### src/rtl/uart_pkg.sv
// Shared UART frame definitions for the transmitter and the receiver.
// One start bit, eight data bits sent MSB first, one stop bit.
package uart_pkg;

    localparam int   UART_DATA_BITS   = 8;
    localparam logic UART_IDLE_LEVEL  = 1'b1;
    localparam logic UART_START_LEVEL = 1'b0;

    typedef enum logic [1:0] {
        IDLE  = 2'd0,
        START = 2'd1,
        DATA  = 2'd2,
        STOP  = 2'd3
    } uart_state_t;

endpackage

### src/rtl/uart_bit_timer.sv
// Bit-period timer: counts 0..CLKS_PER_BIT-1 while enabled.
// o_expire is high for the single cycle that ends each bit period.
module uart_bit_timer #(
    parameter int CLKS_PER_BIT = 10
) (
    input  logic i_clk,
    input  logic i_rst,
    input  logic i_clear,
    input  logic i_enable,
    output logic o_expire
);

    localparam int            CW   = (CLKS_PER_BIT > 1) ? $clog2(CLKS_PER_BIT) : 1;
    localparam logic [CW-1:0] LAST = CW'(CLKS_PER_BIT - 1);

    logic [CW-1:0] count_r;

    assign o_expire = i_enable && (count_r == LAST);

    // Period counter; the wrap on expiry is the clear at every bit transition.
    always_ff @(posedge i_clk or posedge i_rst) begin
        if (i_rst) begin
            count_r <= {CW{1'b0}};
        end else if (i_clear) begin
            count_r <= {CW{1'b0}};
        end else if (i_enable) begin
            if (count_r == LAST) begin
                count_r <= {CW{1'b0}};
            end else begin
                count_r <= count_r + CW'(1);
            end
        end else begin
            count_r <= count_r;
        end
    end

endmodule

### src/rtl/uart_txr.sv
// UART transmitter: serialises a byte as start, 8 data bits MSB first, stop.
// All outputs are registered; bit timing comes from uart_bit_timer.
module uart_txr
    import uart_pkg::*;
#(
    parameter int CLKS_PER_BIT = 10
) (
    input  logic       i_clk,
    input  logic       i_rst,
    input  logic       i_tx_start,
    input  logic [7:0] i_tx_byte,
    output logic       o_tx_line,
    output logic       o_tx_busy,
    output logic       o_tx_done
);

    localparam logic [2:0] LAST_BIT = 3'(UART_DATA_BITS - 1);

    uart_state_t state_r;
    logic [7:0]  shift_r;
    logic [2:0]  bit_cnt_r;
    logic        tx_line_r;
    logic        tx_busy_r;
    logic        tx_done_r;
    logic        timer_clear_s;
    logic        timer_expire_s;

    // Holding the timer cleared in IDLE makes every frame start from count 0.
    assign timer_clear_s = (state_r == IDLE);

    uart_bit_timer #(
        .CLKS_PER_BIT (CLKS_PER_BIT)
    ) u_bit_timer (
        .i_clk    (i_clk),
        .i_rst    (i_rst),
        .i_clear  (timer_clear_s),
        .i_enable (!timer_clear_s),
        .o_expire (timer_expire_s)
    );

    // Frame sequencer; the line always presents shift_r[7] for data bits.
    always_ff @(posedge i_clk or posedge i_rst) begin
        if (i_rst) begin
            state_r   <= IDLE;
            shift_r   <= 8'h00;
            bit_cnt_r <= 3'd0;
            tx_line_r <= UART_IDLE_LEVEL;
            tx_busy_r <= 1'b0;
            tx_done_r <= 1'b0;
        end else begin
            tx_done_r <= 1'b0;
            case (state_r)
                IDLE: begin
                    tx_line_r <= UART_IDLE_LEVEL;
                    tx_busy_r <= 1'b0;
                    bit_cnt_r <= 3'd0;
                    if (i_tx_start) begin
                        shift_r   <= i_tx_byte;
                        tx_line_r <= UART_START_LEVEL;
                        tx_busy_r <= 1'b1;
                        state_r   <= START;
                    end
                end
                START: begin
                    if (timer_expire_s) begin
                        tx_line_r <= shift_r[7];
                        shift_r   <= {shift_r[6:0], 1'b0};
                        bit_cnt_r <= 3'd0;
                        state_r   <= DATA;
                    end
                end
                DATA: begin
                    if (timer_expire_s) begin
                        if (bit_cnt_r == LAST_BIT) begin
                            tx_line_r <= UART_IDLE_LEVEL;
                            state_r   <= STOP;
                        end else begin
                            tx_line_r <= shift_r[7];
                            shift_r   <= {shift_r[6:0], 1'b0};
                            bit_cnt_r <= bit_cnt_r + 3'd1;
                        end
                    end
                end
                STOP: begin
                    if (timer_expire_s) begin
                        tx_busy_r <= 1'b0;
                        tx_done_r <= 1'b1;
                        state_r   <= IDLE;
                    end
                end
                default: begin
                    state_r   <= IDLE;
                    shift_r   <= 8'h00;
                    bit_cnt_r <= 3'd0;
                    tx_line_r <= UART_IDLE_LEVEL;
                    tx_busy_r <= 1'b0;
                end
            endcase
        end
    end

    assign o_tx_line = tx_line_r;
    assign o_tx_busy = tx_busy_r;
    assign o_tx_done = tx_done_r;

endmodule
### config.mk
export PLATFORM = asap7
export DESIGN_NAME = uart_txr
export DESIGN_NICKNAME = d
export VERILOG_FILES = /design/src/rtl/uart_pkg.sv /design/src/rtl/uart_bit_timer.sv /design/src/rtl/uart_txr.sv
export SDC_FILE = /design/constraint.sdc
export NUM_CORES = 1
export LEC_CHECK = 0
export BUFFER_PORTS_ARGS = -buffer_cell BUFx2_ASAP7_75t_R
export CORE_AREA = 1.2 1.2 6.9 7.1
export CORNER = WC
export DETAILED_ROUTE_END_ITERATION = 10
export DIE_AREA = 0 0 8.1 8.3
export GPL_TIMING_DRIVEN = 0
export PLACE_DENSITY = 0.76
export SLEW_MARGIN = 40
export SYNTH_ARGS = -nofsm -noshare
export SYNTH_HDL_FRONTEND = slang
export SYNTH_SLANG_ARGS = --single-unit
### constraint.sdc
# times in ps, capacitances in fF
create_clock -name i_clk -period 460 [get_ports i_clk]
set_clock_uncertainty 20 [all_clocks]
set_input_delay 92 -clock i_clk [delete_from_list [all_inputs] [get_ports i_clk]]
set_output_delay 92 -clock i_clk [all_outputs]
set_load 5 [all_outputs]
### asap7_excerpts/config.mk
# Excerpt of asap7/config.mk
# A value set with ?= is a default, which the design's own settings replace.
export DONT_USE_CELLS          = *x1p*_ASAP7* *xp*_ASAP7*
export DONT_USE_CELLS          += SDF* ICG*
export IO_PLACER_H             ?= M4
export IO_PLACER_V             ?= M5
export PLACE_DENSITY ?= 0.60
export MIN_ROUTING_LAYER       ?= M2
export MIN_CLK_ROUTING_LAYER   ?= M4
export MAX_ROUTING_LAYER       ?= M7
### asap7_excerpts/tech.lef
# Excerpt of asap7/lef/asap7_tech_1x_201209.lef
LAYER M1
  TYPE ROUTING ;
  DIRECTION VERTICAL ;
  PITCH 0.036 ;
  WIDTH 0.018 ;
END M1
LAYER M2
  TYPE ROUTING ;
  DIRECTION HORIZONTAL ;
  WIDTH 0.018 ;
  PITCH 0.045 0.036 ;
END M2
LAYER M3
  TYPE ROUTING ;
  DIRECTION VERTICAL ;
  PITCH 0.036 ;
  WIDTH 0.018 ;
END M3
LAYER M4
  TYPE ROUTING ;
  DIRECTION HORIZONTAL ;
  PITCH 0.048 ;
  WIDTH 0.024 ;
END M4
LAYER M5
  TYPE ROUTING ;
  DIRECTION VERTICAL ;
  PITCH 0.048 ;
  WIDTH 0.024 ;
END M5
LAYER M6
  TYPE ROUTING ;
  DIRECTION HORIZONTAL ;
  PITCH 0.064 ;
  WIDTH 0.032 ;
END M6
LAYER M7
  TYPE ROUTING ;
  DIRECTION VERTICAL ;
  PITCH 0.064 ;
  WIDTH 0.032 ;
  TYPE ROUTING ;
  DIRECTION VERTICAL ;
END M7
# Excerpt of asap7/lef/asap7sc7p5t_28_R_1x_220121a.lef
SITE asap7sc7p5t
  CLASS CORE ;
  SIZE 0.054 BY 0.270 ;
END asap7sc7p5t
### asap7_excerpts/setRC.tcl
# Excerpt of asap7/setRC.tcl
# kohm/um and fF/um, for estimates until the routed wires are extracted.
set_layer_rc -layer M2 -resistance 4.62311E-02 -capacitance 1.84542E-01
set_layer_rc -layer M3 -resistance 3.63251E-02 -capacitance 1.53955E-01
set_layer_rc -layer M4 -resistance 2.03083E-02 -capacitance 1.89434E-01
set_layer_rc -layer M5 -resistance 1.93005E-02 -capacitance 1.71593E-01
set_layer_rc -layer M6 -resistance 1.18619E-02 -capacitance 1.76146E-01
set_layer_rc -layer M7 -resistance 1.25311E-02 -capacitance 1.47030E-01
set_wire_rc -signal -resistance 3.23151E-02 -capacitance 1.73323E-01
set_wire_rc -clock -resistance 5.13971E-02 -capacitance 1.44549E-01
### asap7_excerpts/cells.lib
/* Parts of the Liberty data used for synthesis and timing (excerpt, values as in the source).
   Cells: for some kinds of gate, the type with the most total area after synthesis (run 1). Some
   cells of the worst setup path after synthesis (run 1) are included. Some of that path's arcs have
   their delay table, in full. Where several tables fit an arc's edges, the slowest sets its delay;
   tables that set no delay on this path are left out. All files have the units and conditions of
   the first. Other cells, attributes and tables are omitted. */
/* asap7/lib/NLDM/asap7sc7p5t_AO_RVT_SS_nldm_211120.lib.gz */
library (asap7sc7p5t_AO_RVT_SS_nldm_211120) {
  delay_model : table_lookup;
  capacitive_load_unit (1,ff);
  leakage_power_unit : "1pW";
  time_unit : "1ps";
  voltage_unit : "1V";
  nom_temperature : 100;
  nom_voltage : 0.63;
  operating_conditions (PVT_0P63V_100C) {
    process : 1;
    temperature : 100;
    voltage : 0.63;
  }
  lu_table_template (delay_template_7x7_x1) {
    variable_1 : input_net_transition;
    variable_2 : total_output_net_capacitance;
  }
  cell (AO21x2_ASAP7_75t_R) {
    area : 0.10206;
    pin (Y) {
      direction : output;
      function : "(A1 * A2) + (B)";
      timing () {
        related_pin : "B";
        timing_sense : positive_unate;
        timing_type : combinational;
        when : "(!A1 * A2)";
        cell_rise (delay_template_7x7_x1) {
          index_1 ("5, 10, 20, 40, 80, 160, 320");
          index_2 ("1.44, 2.88, 5.76, 11.52, 23.04, 46.08, 92.16");
          values ( \
            "22.1918, 27.3728, 36.9322, 55.5655, 92.5565, 166.349, 313.865", \
            "24.0494, 29.1886, 38.7344, 57.4128, 94.4022, 168.219, 315.714", \
            "27.6767, 32.8423, 42.4477, 61.111, 98.126, 171.934, 319.459", \
            "34.3185, 39.5038, 49.1006, 67.7856, 104.816, 178.659, 326.168", \
            "43.6878, 49.0631, 58.7324, 77.4608, 114.496, 188.282, 335.818", \
            "56.7503, 62.4705, 72.2913, 90.956, 128.126, 201.948, 349.334", \
            "74.1093, 80.5104, 90.7741, 109.527, 146.493, 220.4, 368.491" \
          );
        }
      }
    }
    pin (A1) {
      direction : input;
      capacitance : 0.514953;
    }
    pin (A2) {
      direction : input;
      capacitance : 0.529686;
    }
    pin (B) {
      direction : input;
      capacitance : 0.530288;
    }
  }
  cell (AOI21x1_ASAP7_75t_R) {
    area : 0.11664;
    leakage_power () {
      value : 1808.77;
    }
    pin (Y) {
      direction : output;
      function : "(!A1 * !B) + (!A2 * !B)";
    }
    pin (A1) {
      direction : input;
      capacitance : 1.02945;
    }
    pin (A2) {
      direction : input;
      capacitance : 0.885352;
    }
    pin (B) {
      direction : input;
      capacitance : 1.06635;
    }
  }
}
/* asap7/lib/NLDM/asap7sc7p5t_INVBUF_RVT_SS_nldm_220122.lib.gz */
library (asap7sc7p5t_INVBUF_RVT_SS_nldm_211120) {
  cell (INVx1_ASAP7_75t_R) {
    area : 0.04374;
    leakage_power () {
      value : 707.158;
    }
    pin (Y) {
      direction : output;
      function : "!A";
    }
    pin (A) {
      direction : input;
      capacitance : 0.578766;
    }
  }
}
/* asap7/lib/NLDM/asap7sc7p5t_OA_RVT_SS_nldm_211120.lib.gz */
library (asap7sc7p5t_OA_RVT_SS_nldm_211120) {
  lu_table_template (delay_template_7x7_x1) {
    variable_1 : input_net_transition;
    variable_2 : total_output_net_capacitance;
  }
  cell (OA211x2_ASAP7_75t_R) {
    area : 0.11664;
    pin (Y) {
      direction : output;
      function : "(A1 * B * C) + (A2 * B * C)";
      timing () {
        related_pin : "A2";
        timing_sense : positive_unate;
        timing_type : combinational;
        cell_rise (delay_template_7x7_x1) {
          index_1 ("5, 10, 20, 40, 80, 160, 320");
          index_2 ("1.44, 2.88, 5.76, 11.52, 23.04, 46.08, 92.16");
          values ( \
            "37.2844, 43.7591, 54.6589, 74.1348, 111.435, 185.298, 332.682", \
            "38.6386, 45.1171, 56.013, 75.4973, 112.799, 186.667, 334.032", \
            "41.541, 48.0157, 58.9054, 78.4, 115.705, 189.584, 336.954", \
            "47.8231, 54.2805, 65.1626, 84.6515, 121.968, 195.848, 343.224", \
            "58.3375, 64.9339, 75.8598, 95.3524, 132.721, 206.547, 353.871", \
            "72.3161, 79.0523, 90.2397, 109.89, 147.56, 221.516, 368.843", \
            "91.0032, 98.3797, 109.835, 129.669, 167.146, 241.379, 388.786" \
          );
        }
      }
    }
    pin (A1) {
      direction : input;
      capacitance : 0.452518;
    }
    pin (A2) {
      direction : input;
      capacitance : 0.481403;
    }
    pin (B) {
      direction : input;
      capacitance : 0.364942;
    }
    pin (C) {
      direction : input;
      capacitance : 0.375156;
    }
  }
  cell (OA21x2_ASAP7_75t_R) {
    area : 0.10206;
    leakage_power () {
      value : 2495.68;
    }
    pin (Y) {
      direction : output;
      function : "(A1 * B) + (A2 * B)";
    }
    pin (A1) {
      direction : input;
      capacitance : 0.513005;
    }
    pin (A2) {
      direction : input;
      capacitance : 0.542924;
    }
    pin (B) {
      direction : input;
      capacitance : 0.531608;
    }
  }
}
/* asap7/lib/NLDM/asap7sc7p5t_SEQ_RVT_SS_nldm_220123.lib */
library (asap7sc7p5t_SEQ_RVT_SS_nldm_220123) {
  cell (DFFASRHQNx1_ASAP7_75t_R) {
    area : 0.37908;
    leakage_power () {
      value : 4004.39;
    }
    pin (QN) {
      direction : output;
      function : "IQN";
    }
    pin (CLK) {
      direction : input;
      capacitance : 0.433982;
    }
    pin (D) {
      direction : input;
      capacitance : 0.527811;
    }
    pin (RESETN) {
      direction : input;
      capacitance : 0.704025;
    }
    pin (SETN) {
      direction : input;
      capacitance : 1.02641;
    }
    ff (IQN,IQNN) {
      clear : "!SETN";
      clocked_on : "CLK";
      next_state : "!D";
      preset : "!RESETN";
    }
  }
}
/* asap7/lib/NLDM/asap7sc7p5t_SIMPLE_RVT_SS_nldm_211120.lib.gz */
library (asap7sc7p5t_SIMPLE_RVT_SS_nldm_211120) {
  cell (NAND2x1_ASAP7_75t_R) {
    area : 0.08748;
    leakage_power () {
      value : 1019.9;
    }
    pin (Y) {
      direction : output;
      function : "(!A) + (!B)";
    }
    pin (A) {
      direction : input;
      capacitance : 0.924899;
    }
    pin (B) {
      direction : input;
      capacitance : 0.924444;
    }
  }
}
# Use of the excerpt's cells after synthesis (run 1)
[synth_cell_usage]
columns = ["lib_cell", "n", "area_um2"]
rows = [
  ["DFFASRHQNx1", 20, 7.582],
  ["OA21x2", 17, 1.735],
  ["NAND2x1", 11, 0.962],
  ["AOI21x1", 8, 0.933],
  ["INVx1", 15, 0.656],
  ["OA211x2", 2, 0.233],
  ["AO21x2", 1, 0.102],
  ["other types (18)", 43, 4.607],
  ["all cells", 117, 16.811],
]

# Slew, load and delay along the worst setup path after synthesis (run 1)
# OpenSTA, ideal clock, no wires.
[synth_path_start]
kind = "register -> register"
launch_clk_at_ps = 0.0
[synth_path_arcs]
columns = ["lib_cell", "arc", "edges", "in_slew_ps", "fanout", "load_fF", "cell_delay_ps"]
rows = [
  ["DFFASRHQNx1", "CLK -> QN", "rise -> fall", 0.0, 5, 3.41, 105.8],
  ["INVx2", "A -> Y", "fall -> rise", 65.1, 2, 1.02, 20.4],
  ["AND4x1", "C -> Y", "rise -> rise", 24.8, 1, 1.12, 50.5],
  ["BUFx6f", "A -> Y", "rise -> rise", 29.0, 8, 4.92, 31.7],
  ["AND4x1", "C -> Y", "rise -> rise", 18.3, 1, 1.12, 49.2],
  ["BUFx6f", "A -> Y", "rise -> rise", 28.7, 10, 6.64, 33.7],
  ["OA211x2", "A2 -> Y", "rise -> rise", 22.2, 1, 0.53, 38.1],
  ["AO21x2", "B -> Y", "rise -> rise", 16.2, 1, 0.53, 23.0],
]
[synth_capture]
arrival_ps = 352.6
required_ps = 405.8
slack_ps = 53.2

==> impl_results.md, run 1 <==
- Num rows: 21
- DRC viols: 0
- All-Layer GR Usage: just over 5%
- Clock transition at path regs: approximately 52 ps
- Final setup viols: 0
- Crit path DAT: between 400 and 500 ps
- Vias in the first global route: between 1,000 and 1,500
- Gr ovfl total: 0
- Fin nets: about 170
- YS warnings: 1
- Cts repair resizes: 0
- Worst rel slew slack: between 50% and 60%
- Yosys top cell by area: DFFASRHQNx1
- Tmin final: between 400 and 500 ps
- Via count: about 1,100
- Antenna Nets Post-Route: 0
- Fillers: about 180
- Cts hold-fix bufs: 0
- Cells after synthesis: around 120
- Share of cells above drive strength 1: about 39%
- Synth Cell Area: ~17 um^2
- R2r startpoint: u_bit_timer.count_r[0]
- Slowest CP cell: DFFASRHQNx1
- Register Area: about 7.6 um^2
- Post-synthesis register bit count: 20
- Num Clock Sinks: 20
- H-Tree Level Count: 1
- I/O Buffers: 13
- FF-to-FF path depth: 7
- Initial Util: 52.8%
- Area after DPL: slightly below 20 um^2
- Worst VDD drop: about 6500 uV
- Area of the core: 31.8 um^2
- Top cell type's share of synthesized area: a little under half
- Leakage power: 0.209 uW
- Pins Over Slew Limit: 0
- Vias per cell: 5.75
- Io pins: 14
- Final-report hold violation count: 0
- Crit path cell chain: INVx2 > AND4x1 > BUFx6f > AND4x1 > BUFx6f > AO32x1 > BUFx2
- Ant. Diodes: 0
- Clock Path Buffers: 2
- Top cell family by delay on the critical path: flip-flops
- Area of the multi-input gates: between 7 and 8 um^2
- Req. time, crit path: 483 ps
- Final instance area: 20.2 um^2
- Chip Width: about 8.1 um
- Num CTS Buffers: 3
- Kind of critical path: reg -> reg
- Die ar.: 67.2 um^2
- P per Cell Area: 10,400 nW/um^2
- Reg2reg setup slack: approximately 25 ps
- Outcome: completed
- Largest cells by area after synthesis: DFFASRHQNx1, OA21x2, NAND2x1
- CP Max Fanout: 10
- Root Buffer: BUFx2
- RR Endpoint: bit_cnt_r[2]
- Crit share post-route: a little over nine tenths
- Clk Latency, worst-skew pair: around 68 ps
- Gpl congestion: about 0.45
- Largest net degree at the start of global routing: 21
- Setup crit start kind: register
- Seq/Total Area, Yosys: between 40% and 50%
- Area grow syn2layout: 20.3%
- Hold Crit Class: in -> async
- DRT Wirelength: around 260 um
- RSZ-0062 raised after global routing: no
- CP endpoint kind: register
- 1st-iter DRT viols: 21
- Buffers and inverters on the worst path: 4
- Fmax: 2.30 GHz
- Post-CTS Setup Bufs: 0
- MaxCap Viol Count: 0
- Setup TNS: 0 ps
- Height of the die: around 8.3 um
- CTS tree: built
- Detailed Routing Iterations Pass 1: 2
- First-pass GRT wire length: 462 um
- Largest stage delay, worst path: about 130 ps
- Synth unique cells: 25
- WL/cell: between 1 and 1.5 um
- Fin Hold WS: 24.9 ps
- Syn_area_per_cell: 0.144 um^2
- Power, Total: 209 uW
- Worst-margin pin slew: approximately 140 ps
- DPL Wire Length: around 200 um
synth_stat cells (all sizes together):
cell type  number
DFFASRHQN      20
INV            17
OA21           17
NAND2          11
AOI21           8
BUF             8
AND3            7
AO21            6
AND2            5
OR3             4
XNOR2           3
AND4            2
OA211           2
OR4             2
AO32            1
NOR2            1
OA22            1
TIEHI           1
XOR2            1
layout make-up:
type / count / area share [%]
flip-flops and latches: 20 / 37.5
tie cells: 20 / 4.33
multi-input cells: 71 / 36.0
well taps: 42 / 6.06
repair buffers: 13 / 4.69
plain buffers: 8 / 5.62
clock buffers: 4 / 1.95
inverters: 17 / 3.89
kinds of logic (layout without fill, tap and decap cells):
family / after synthesis / count (layout) / synth area share [%]
simple gates: 32 / 32 / 17.4
xor+xnor: 4 / 4 / 3.82
compound gates: 35 / 35 / 22.0
buf+inv: 25 / 42 / 11.4
other cells: 1 / 20 / 0.260
flops: 20 / 20 / 45.1
placed cells by master, fill, tap and decap left out:
cell / instances
NOR2x2: 1
OR4x2: 1
OA211x2: 2
AND2x2: 5
BUFx8: 1
INVx2: 3
OR4x1: 1
AO32x1: 1
BUFx6f: 3
NAND2x1: 11
OA21x2: 17
BUFx2: 18
AO21x2: 1
XNOR2x2: 3
AO21x1: 5
INVx1: 14
OA22x2: 1
TIEHIx1: 20
BUFx4f: 2
AOI21x1: 8
BUFx16f: 1
DFFASRHQNx1: 20
OR3x1: 4
AND4x1: 2
AND3x1: 7
XOR2x2: 1
where the power goes:
part	leakage, uW	switching, uW	internal (uW)	total, uW
sequential	0.0478	11.5	60.7	72.2
clock	0.00613	12.0	11.0	22.9
combinational	0.155	52.4	61.7	114
per-layer routing:
layer  part of all wire (%)  GRT usage [%]  vias up  wire length [um]
M7                        0              0        -                 0
M6                        0              0        0                 0
M5                      4.2           1.89        0                11
M4                      5.3           1.38       10                14
M3                       53           11.4       46               140
M2                       36           10.2      630                95
M1                        -              -      435                 -
through the flow:
stage | setup slack [ps] | utilization, % | cells
floorplan | 53.2 | - | 136
global placement | 40.4 | 62.2 | 191
detailed placement | 36.0 | 62.3 | 191
CTS | 24.4 | 63.5 | 195
global route | 17.5 | 63.5 | 195
finish | 25.4 | 63.5 | 195
registers in the layout, summed over array words and instances, names as in the netlist:
register             cells
bit_cnt_r                3
o_tx_done                1
state_r                  2
o_tx_line                1
u_bit_timer.count_r      4
shift_r                  8
o_tx_busy                1
worst max-delay path by stage:
stage | startpoint | to | slack, ps | cells after the start
after detailed placement | u_bit_timer.count_r[0] | shift_r[0] | 36 | 7
final | u_bit_timer.count_r[0] | bit_cnt_r[2] | 25 | 7
after global routing | u_bit_timer.count_r[0] | bit_cnt_r[2] | 17 | 7
after floorplan | u_bit_timer.count_r[0] | shift_r[0] | 53 | 7
after global placement | u_bit_timer.count_r[0] | shift_r[0] | 40 | 7
after CTS | u_bit_timer.count_r[0] | bit_cnt_r[2] | 24 | 7
No activity file was read; power rests on OpenSTA's default activity.
==> run 2: changes to the inputs <==
--- a/config.mk
+++ b/config.mk
@@ -5,13 +5,15 @@
 export SDC_FILE = /design/constraint.sdc
 export NUM_CORES = 1
 export LEC_CHECK = 0
+export ABC_AREA = 1
 export BUFFER_PORTS_ARGS = -buffer_cell BUFx2_ASAP7_75t_R
 export CORE_AREA = 1.2 1.2 6.9 7.1
 export CORNER = WC
 export DETAILED_ROUTE_END_ITERATION = 10
 export DIE_AREA = 0 0 8.1 8.3
 export GPL_TIMING_DRIVEN = 0
-export PLACE_DENSITY = 0.76
+export PLACE_DENSITY = 0.77
+export RECOVER_POWER = 25
 export SLEW_MARGIN = 40
 export SYNTH_ARGS = -nofsm -noshare
 export SYNTH_HDL_FRONTEND = slang
==> run 2 against run 1 <==
Clock power is 15% lower. Maximum frequency is 0.43% higher. Synthesized cell count is 7.7% higher. Largest power group unchanged. Final area is 1.0% higher. Critical endpoint is now bit_cnt_r[0]. Routed wire length is 0.38% higher. Combinational power is 12% higher. Total power is 8.3% higher. Global-route usage is 0.25 points higher.
==> impl_results.md, run 2 <==
- Top reg by flops: shift_r
- Commonest cells after routing, fill and taps aside: INVx1, OAI21x1, DFFASRHQNx1, TIEHIx1, BUFx2
- Fin nets: 174 (+5.5%)
- Cells after synthesis: 126 (+7.7%)
- Outcome: completed
- Most used flip-flop cell after synthesis: DFFASRHQNx1
- Hold path depth: 3
- Fillers: 178 (unchanged)
- Height of the die: 8.30 um (unchanged)
- First-pass GRT wire length: 478 um (+3.5%)
- Hold path startpoint: i_tx_byte[0]
- Number of cells after detailed placement: 200 (+4.7%)
- Post-synthesis register bit count: 20 (unchanged)
- Chip Width: 8.10 um (unchanged)
- Vias in the first global route: 1,182 (+5.7%)
- Largest cells by area after synthesis: DFFASRHQNx1, OAI21x1, NOR2x1
- CTS tree: built
- Num Clock Sinks: 20 (unchanged)
- 1st-iter DRT viols: 10 (-52%)
- Register Area: 7.58 um^2 (unchanged)
- Tmin final: 433 ps (-1.84 ps)
- Setup crit start kind: register
- Fmax: 2.31 GHz (+0.43%)
- Final setup viols: 0 (unchanged)
- WL M4: 17 um (+21%)
- Area of the multi-input gates: 8.05 um^2 (+11%)
- Num rows: 21 (unchanged)
- DR WL M3: 136 um (-2.9%)
- Hold Path Sink: shift_r[0]
- Vias per cell: 5.44 (-5.4%)
- Post-synthesis async set-or-reset flop share: 100% (unchanged)
- Kind of critical path: reg -> reg
- R2r startpoint: state_r[0]
- Min setup slack post-route: 27.3 ps (+1.84 ps)
- Clk Latency, worst-skew pair: 71 ps (+4 ps)
- FF-to-FF path depth: 4 (-3)
- Detailed Routing Iterations Pass 1: 2 (unchanged)
- Worst-margin pin slew: 269 ps (+133 ps)
- MaxCap Viol Count: 0 (unchanged)
- Initial Util: 53.8% (+1.0 points)
- Yosys top cell by area: DFFASRHQNx1
- YS warnings: 1 (unchanged)
- CP endpoint kind: register
- CP Max Fanout: 9 (-1)
- DPL Wire Length: 206 um (+2.7%)
- Syn_area_per_cell: 0.136 um^2 (-5.4%)
- Req. time, crit path: 486 ps (+3 ps)
- Area of the core: 31.8 um^2 (unchanged)
- Leakage power: 0.170 uW (-19%)
- Antenna Nets Post-Route: 0 (unchanged)
- Final Non-Filler Cells: 204 (+4.6%)
- Worst rel slew slack: 15.8% (-42 points)
- DRT Wirelength: 263 um (+0.38%)
- Post-synth top cells: INVx1, DFFASRHQNx1, OAI21x1
- Seq/Total Area, Yosys: 44.3% (-0.84 points)
- Clock transition at path regs: 59 ps (+7 ps)
- Biggest regs: shift_r: 8 flops, u_bit_timer.count_r: 4 flops, bit_cnt_r: 3 flops
- Cts repair resizes: 0 (unchanged)
- I/O Buffers: 13 (unchanged)
- Crit path DAT: 459 ps (+2 ps)
- Ant. Diodes: 0 (unchanged)
- Area grow syn2layout: 19.2%
- Commonest non-fill, non-tap cell in the layout: INVx1
- Hold Crit Class: in -> reg
- Synth unique cells: 22 (-12%)
- Top cell type's share of synthesized area: 44.3% (-0.84 points)
- Cts hold-fix bufs: 0 (unchanged)
- H-Tree Level Count: 1 (unchanged)
- Wire length on M2: 95 um (unchanged)
- Crit share post-route: 94.1% (-0.40 points)
- Root Buffer: BUFx2
- Reg2reg setup slack: 27 ps (+2 ps)
- Synth Cell Area: 17.1 um^2 (+1.9%)
- RR Endpoint: bit_cnt_r[0]
- Pins Over Slew Limit: 0 (unchanged)
- Num CTS Buffers: 3 (unchanged)
- Setup TNS: 0 ps (unchanged)
- Share of cells above drive strength 1: 23.5% (-16 points)
- Worst VDD drop: 6270 uV (-3.4%)
- RSZ-0062 raised after global routing: no
- Fin Hold WS: 24.3 ps (-0.633 ps)
- Setup WS pre-CTS: 35.3 ps (-0.731 ps)
- All-Layer GR Usage: 5.37% (+0.25 points)
- Post-CTS Setup Bufs: 0 (unchanged)
- Io pins: 14 (unchanged)
- Largest register FFs: 8 (unchanged)
- Gr ovfl total: 0 (unchanged)
- P per Cell Area: 11,100 nW/um^2 (+7.2%)
- Largest net degree at the start of global routing: 21 (unchanged)
- DRC viols: 0 (unchanged)
- Leading cell type by number of instances after synthesis: INVx1
- Final-report hold violation count: 0 (unchanged)
- Die ar.: 67.2 um^2 (unchanged)
- Clock Path Buffers: 2 (unchanged)
- Gpl congestion: 0.451 (-0.66%)
- WL/cell: 1.29 um (-4.0%)
- Via count: 1,109 (-1.1%)
[run 2: power breakdown]
part,internal [uW],leakage [uW],total (uW),switching (uW)
clock,6.05,0.00389,19.5,13.4
combinational,50.8,0.121,128,77.5
sequential,63.1,0.0451,78.8,15.7
total,120,0.170,227,107
[run 2: routing by layer]
layer	vias up	global-route usage [%]	share of wire (%)
M1	442	-	-
M5	0	2.65	4.9
M2	612	10.3	36
M3	44	11.8	52
M6	0	0	0
M4	11	1.50	6.5
M7	-	0	0
[run 2: kinds of logic (layout without fill, tap and decap cells)]
kind of cell / count (synthesis) / after routing / share of synthesized area (%)
flip-flops: 20 / 20 / 44.3
AO/OA/AOI/OAI: 35 / 35 / 22.2
XOR/XNOR: 1 / 1 / 0.936
other: 1 / 20 / 0.255
buffers and inverters: 28 / 45 / 8.51
AND/OR/NAND/NOR: 41 / 41 / 23.8
[run 2: how the worst max path moves through the flow]
stage | startpoint | to | slack (ps) | cells after the start
global route | state_r[0] | bit_cnt_r[0] | 14 | 4
CTS | state_r[0] | bit_cnt_r[0] | 25 | 4
global placement | state_r[0] | bit_cnt_r[0] | 35 | 4
detailed placement | state_r[0] | bit_cnt_r[0] | 35 | 4
floorplan | state_r[0] | state_r[1] | 62 | 7
finish | state_r[0] | bit_cnt_r[0] | 27 | 4
[run 2: worst max-delay path, stage by stage, from the launching register on]
cell and delay (ps):
DFFASRHQNx1 139, NAND2x2 42, OAI21x1 52, NAND3x1 91, OA21x2 61
[run 2: area by class of cell]
cell class | instances | area share (%)
multi-input cells | 77 | 39.4
clock inverters | 1 | 0.357
clock buffers | 3 | 1.07
inverters | 26 | 6.07
flip-flops and latches | 20 | 37.1
repair buffers | 13 | 4.64
well taps | 42 | 6.00
plain buffers | 2 | 1.07
tie cells | 20 | 4.28
[run 2: metrics by stage]
step,util [%],area (um^2),power [uW]
2_1_floorplan,-,18.0,194
3_3_place_gp,63.2,20.1,207
3_5_place_dp,63.3,20.1,210
4_1_cts,64.2,20.4,229
5_1_grt,64.1,20.4,238
6_report,64.1,20.4,227
==> run 3: changes to the inputs <==
--- a/config.mk
+++ b/config.mk
@@ -7,12 +7,12 @@
 export LEC_CHECK = 0
 export ABC_AREA = 1
 export BUFFER_PORTS_ARGS = -buffer_cell BUFx2_ASAP7_75t_R
-export CORE_AREA = 1.2 1.2 6.9 7.1
+export CORE_AREA = 1.2 1.2 6.5 8
 export CORNER = WC
 export DETAILED_ROUTE_END_ITERATION = 10
-export DIE_AREA = 0 0 8.1 8.3
+export DIE_AREA = 0 0 7.7 9.2
 export GPL_TIMING_DRIVEN = 0
-export PLACE_DENSITY = 0.77
+export PLACE_DENSITY = 0.73
 export RECOVER_POWER = 25
 export SLEW_MARGIN = 40
 export SYNTH_ARGS = -nofsm -noshare
==> run 3 against run 2 <==
Sequential power about the same. Clock power decreased by 5%. Combinational power barely moved. Sequential share of layout area decreased by 0.32 points. Register-to-register slack got worse by 7 ps. Critical path type unchanged. Final cell count is 2.9% higher.
==> impl_results.md, run 3 (synthesized netlist as in run 2, its figures left out) <==
- Outcome: completed
- Reg2reg setup slack: 20 ps (-7 ps)
- R2r startpoint: state_r[0]
- CTS tree: built
- Hold Path Sink: shift_r[0]
- Commonest cells after routing, fill and taps aside: INVx1, OAI21x1, DFFASRHQNx1, TIEHIx1, BUFx2
- CP Max Fanout: 9 (unchanged)
- Ant. Diodes: 0 (unchanged)
- Share of cells above drive strength 1: 23.5% (unchanged)
- Hold path depth: 3 (unchanged)
- WL/cell: 1.27 um (-1.7%)
- Setup TNS: 0 ps (unchanged)
- I/O Buffers: 13 (unchanged)
- Pins Over Slew Limit: 0 (unchanged)
- Clock transition at path regs: 54 ps (-4 ps)
- Worst rel slew slack: 16.0% (+0.12 points)
- Detailed Routing Iterations Pass 1: 2 (unchanged)
- Commonest non-fill, non-tap cell in the layout: INVx1
- DRT Wirelength: 266 um (+1.1%)
- Chip Width: 7.70 um (-4.9%)
- Area grow syn2layout: 20.3%
- DPL Wire Length: 217 um (+5.0%)
- MaxCap Viol Count: 0 (unchanged)
- Hold path startpoint: i_tx_byte[0]
- Setup crit start kind: register
- First-pass GRT wire length: 456 um (-4.6%)
- Kind of critical path: reg -> reg
- Num Clock Sinks: 20 (unchanged)
- Crit path DAT: 459 ps (about the same)
- Cts hold-fix bufs: 0 (unchanged)
- Vias in the first global route: 1,092 (-7.6%)
- Largest net degree at the start of global routing: 21 (unchanged)
- All-Layer GR Usage: 4.95% (-0.42 points)
- Gpl congestion: 0.454 (+0.62%)
- Io pins: 14 (unchanged)
- 1st-iter DRT viols: 31 (+21)
- Height of the die: 9.20 um (+11%)
- Tmin final: 440 ps (+6.95 ps)
- CP most frequent cell: OAI21x1
- Area of the core: 33.9 um^2 (+6.6%)
- Final setup viols: 0 (unchanged)
- Top cell family by delay on the critical path: flip-flops
- Buffers and inverters on the worst path: 0 (unchanged)
- Setup WS pre-CTS: 27.0 ps (-8.25 ps)
- Die ar.: 70.8 um^2 (+5.4%)
- FF-to-FF path depth: 5 (+1)
- Min setup slack post-route: 20.3 ps (-6.95 ps)
- Slowest CP cell: DFFASRHQNx1
- Biggest regs: shift_r: 8 flops, u_bit_timer.count_r: 4 flops, bit_cnt_r: 3 flops
- Top reg by flops: shift_r
- Via count: 1,089 (-1.8%)
- Leakage power: 0.170 uW (unchanged)
- Antenna Nets Post-Route: 0 (unchanged)
- Post-CTS Setup Bufs: 0 (unchanged)
- Largest register FFs: 8 (unchanged)
- Worst VDD drop: 4520 uV (-28%)
- Req. time, crit path: 479 ps (-7 ps)
- H-Tree Level Count: 1 (unchanged)
- DRC viols: 0 (unchanged)
- CP endpoint kind: register
- Vias per cell: 5.19 (-4.6%)
- Fin nets: 174 (unchanged)
- Crit share post-route: 95.6% (+1.5 points)
- Crit path cell chain: NAND2x2 > OAI21x1 > NAND3x1 > OAI21x1 > OAI21x1
- Final-report hold violation count: 0 (unchanged)
- Num rows: 24 (+14%)
- Cts repair resizes: 0 (unchanged)
- Root Buffer: BUFx2
- Gr ovfl total: 0 (unchanged)
- RR Endpoint: shift_r[6]
- Largest stage delay, worst path: 140 ps (about the same)
- Worst-margin pin slew: 269 ps (-0.399 ps)
- Fmax: 2.27 GHz (-1.6%)
- Hold Crit Class: in -> reg
- Initial Util: 50.5% (-3.3 points)
- Clock Path Buffers: 2 (unchanged)
- Num CTS Buffers: 3 (unchanged)
- P per Cell Area: 11,000 nW/um^2 (-1.0%)
- RSZ-0062 raised after global routing: no
- Clk Latency, worst-skew pair: 69 ps (-2 ps)
[run 3: worst register-to-register path, stage delays in order, from the launching register on]
cell,delay (ps)
DFFASRHQNx1,140
NAND2x2,44
OAI21x1,53
NAND3x1,95
OAI21x1,41
OAI21x1,18
[run 3: routing by layer]
layer  routed length (um)  GRT usage (%)  up-vias  part of all wire [%]
M4                     19           1.41       13                   7.1
M1                      -              -      442                     -
M3                    143           10.7       43                    54
M5                     13           2.14        0                   4.9
M6                      0              0        0                     0
M7                      0              0        -                     0
M2                     90           9.57      591                    34
[run 3: area by class of cell]
class	count	area [um^2]
Fill cell	174	13.3
Timing Repair Buffer	13	0.948
Inverter	26	1.24
Clock inverter	1	0.0729
Tie cell	20	0.875
Multi-Input combinational cell	77	8.05
Tap cell	48	1.40
Sequential cell	20	7.58
Clock buffer	3	0.219
Buffer	2	0.219
[run 3: stage by stage]
step	hold WS, ps	util (%)	total power (uW)	instance area [um^2]	instances
after floorplan	60.2	-	194	18.0	145
after global placement	63.7	59.8	207	20.3	206
after detailed placement	66.2	59.9	210	20.3	206
after CTS	22.7	60.7	228	20.6	210
after global routing	21.6	60.7	237	20.6	210
final	24.6	60.7	226	20.6	210
[run 3: worst max-delay path by stage]
stage / cells past startpoint / endpoint / startpoint / slack, ps
after global routing: 5 / shift_r[6] / state_r[0] / 3
final: 5 / shift_r[6] / state_r[0] / 20
after CTS: 5 / shift_r[6] / state_r[0] / 18
after floorplan: 7 / state_r[1] / state_r[0] / 62
after global placement: 4 / bit_cnt_r[0] / state_r[0] / 32
after detailed placement: 5 / shift_r[6] / state_r[0] / 27
[run 3: power by group]
group | leakage [uW] | internal [uW] | switching (uW)
clock network | 0.00389 | 6.03 | 12.5
registers | 0.0451 | 63.1 | 15.5
logic | 0.121 | 50.9 | 78.1
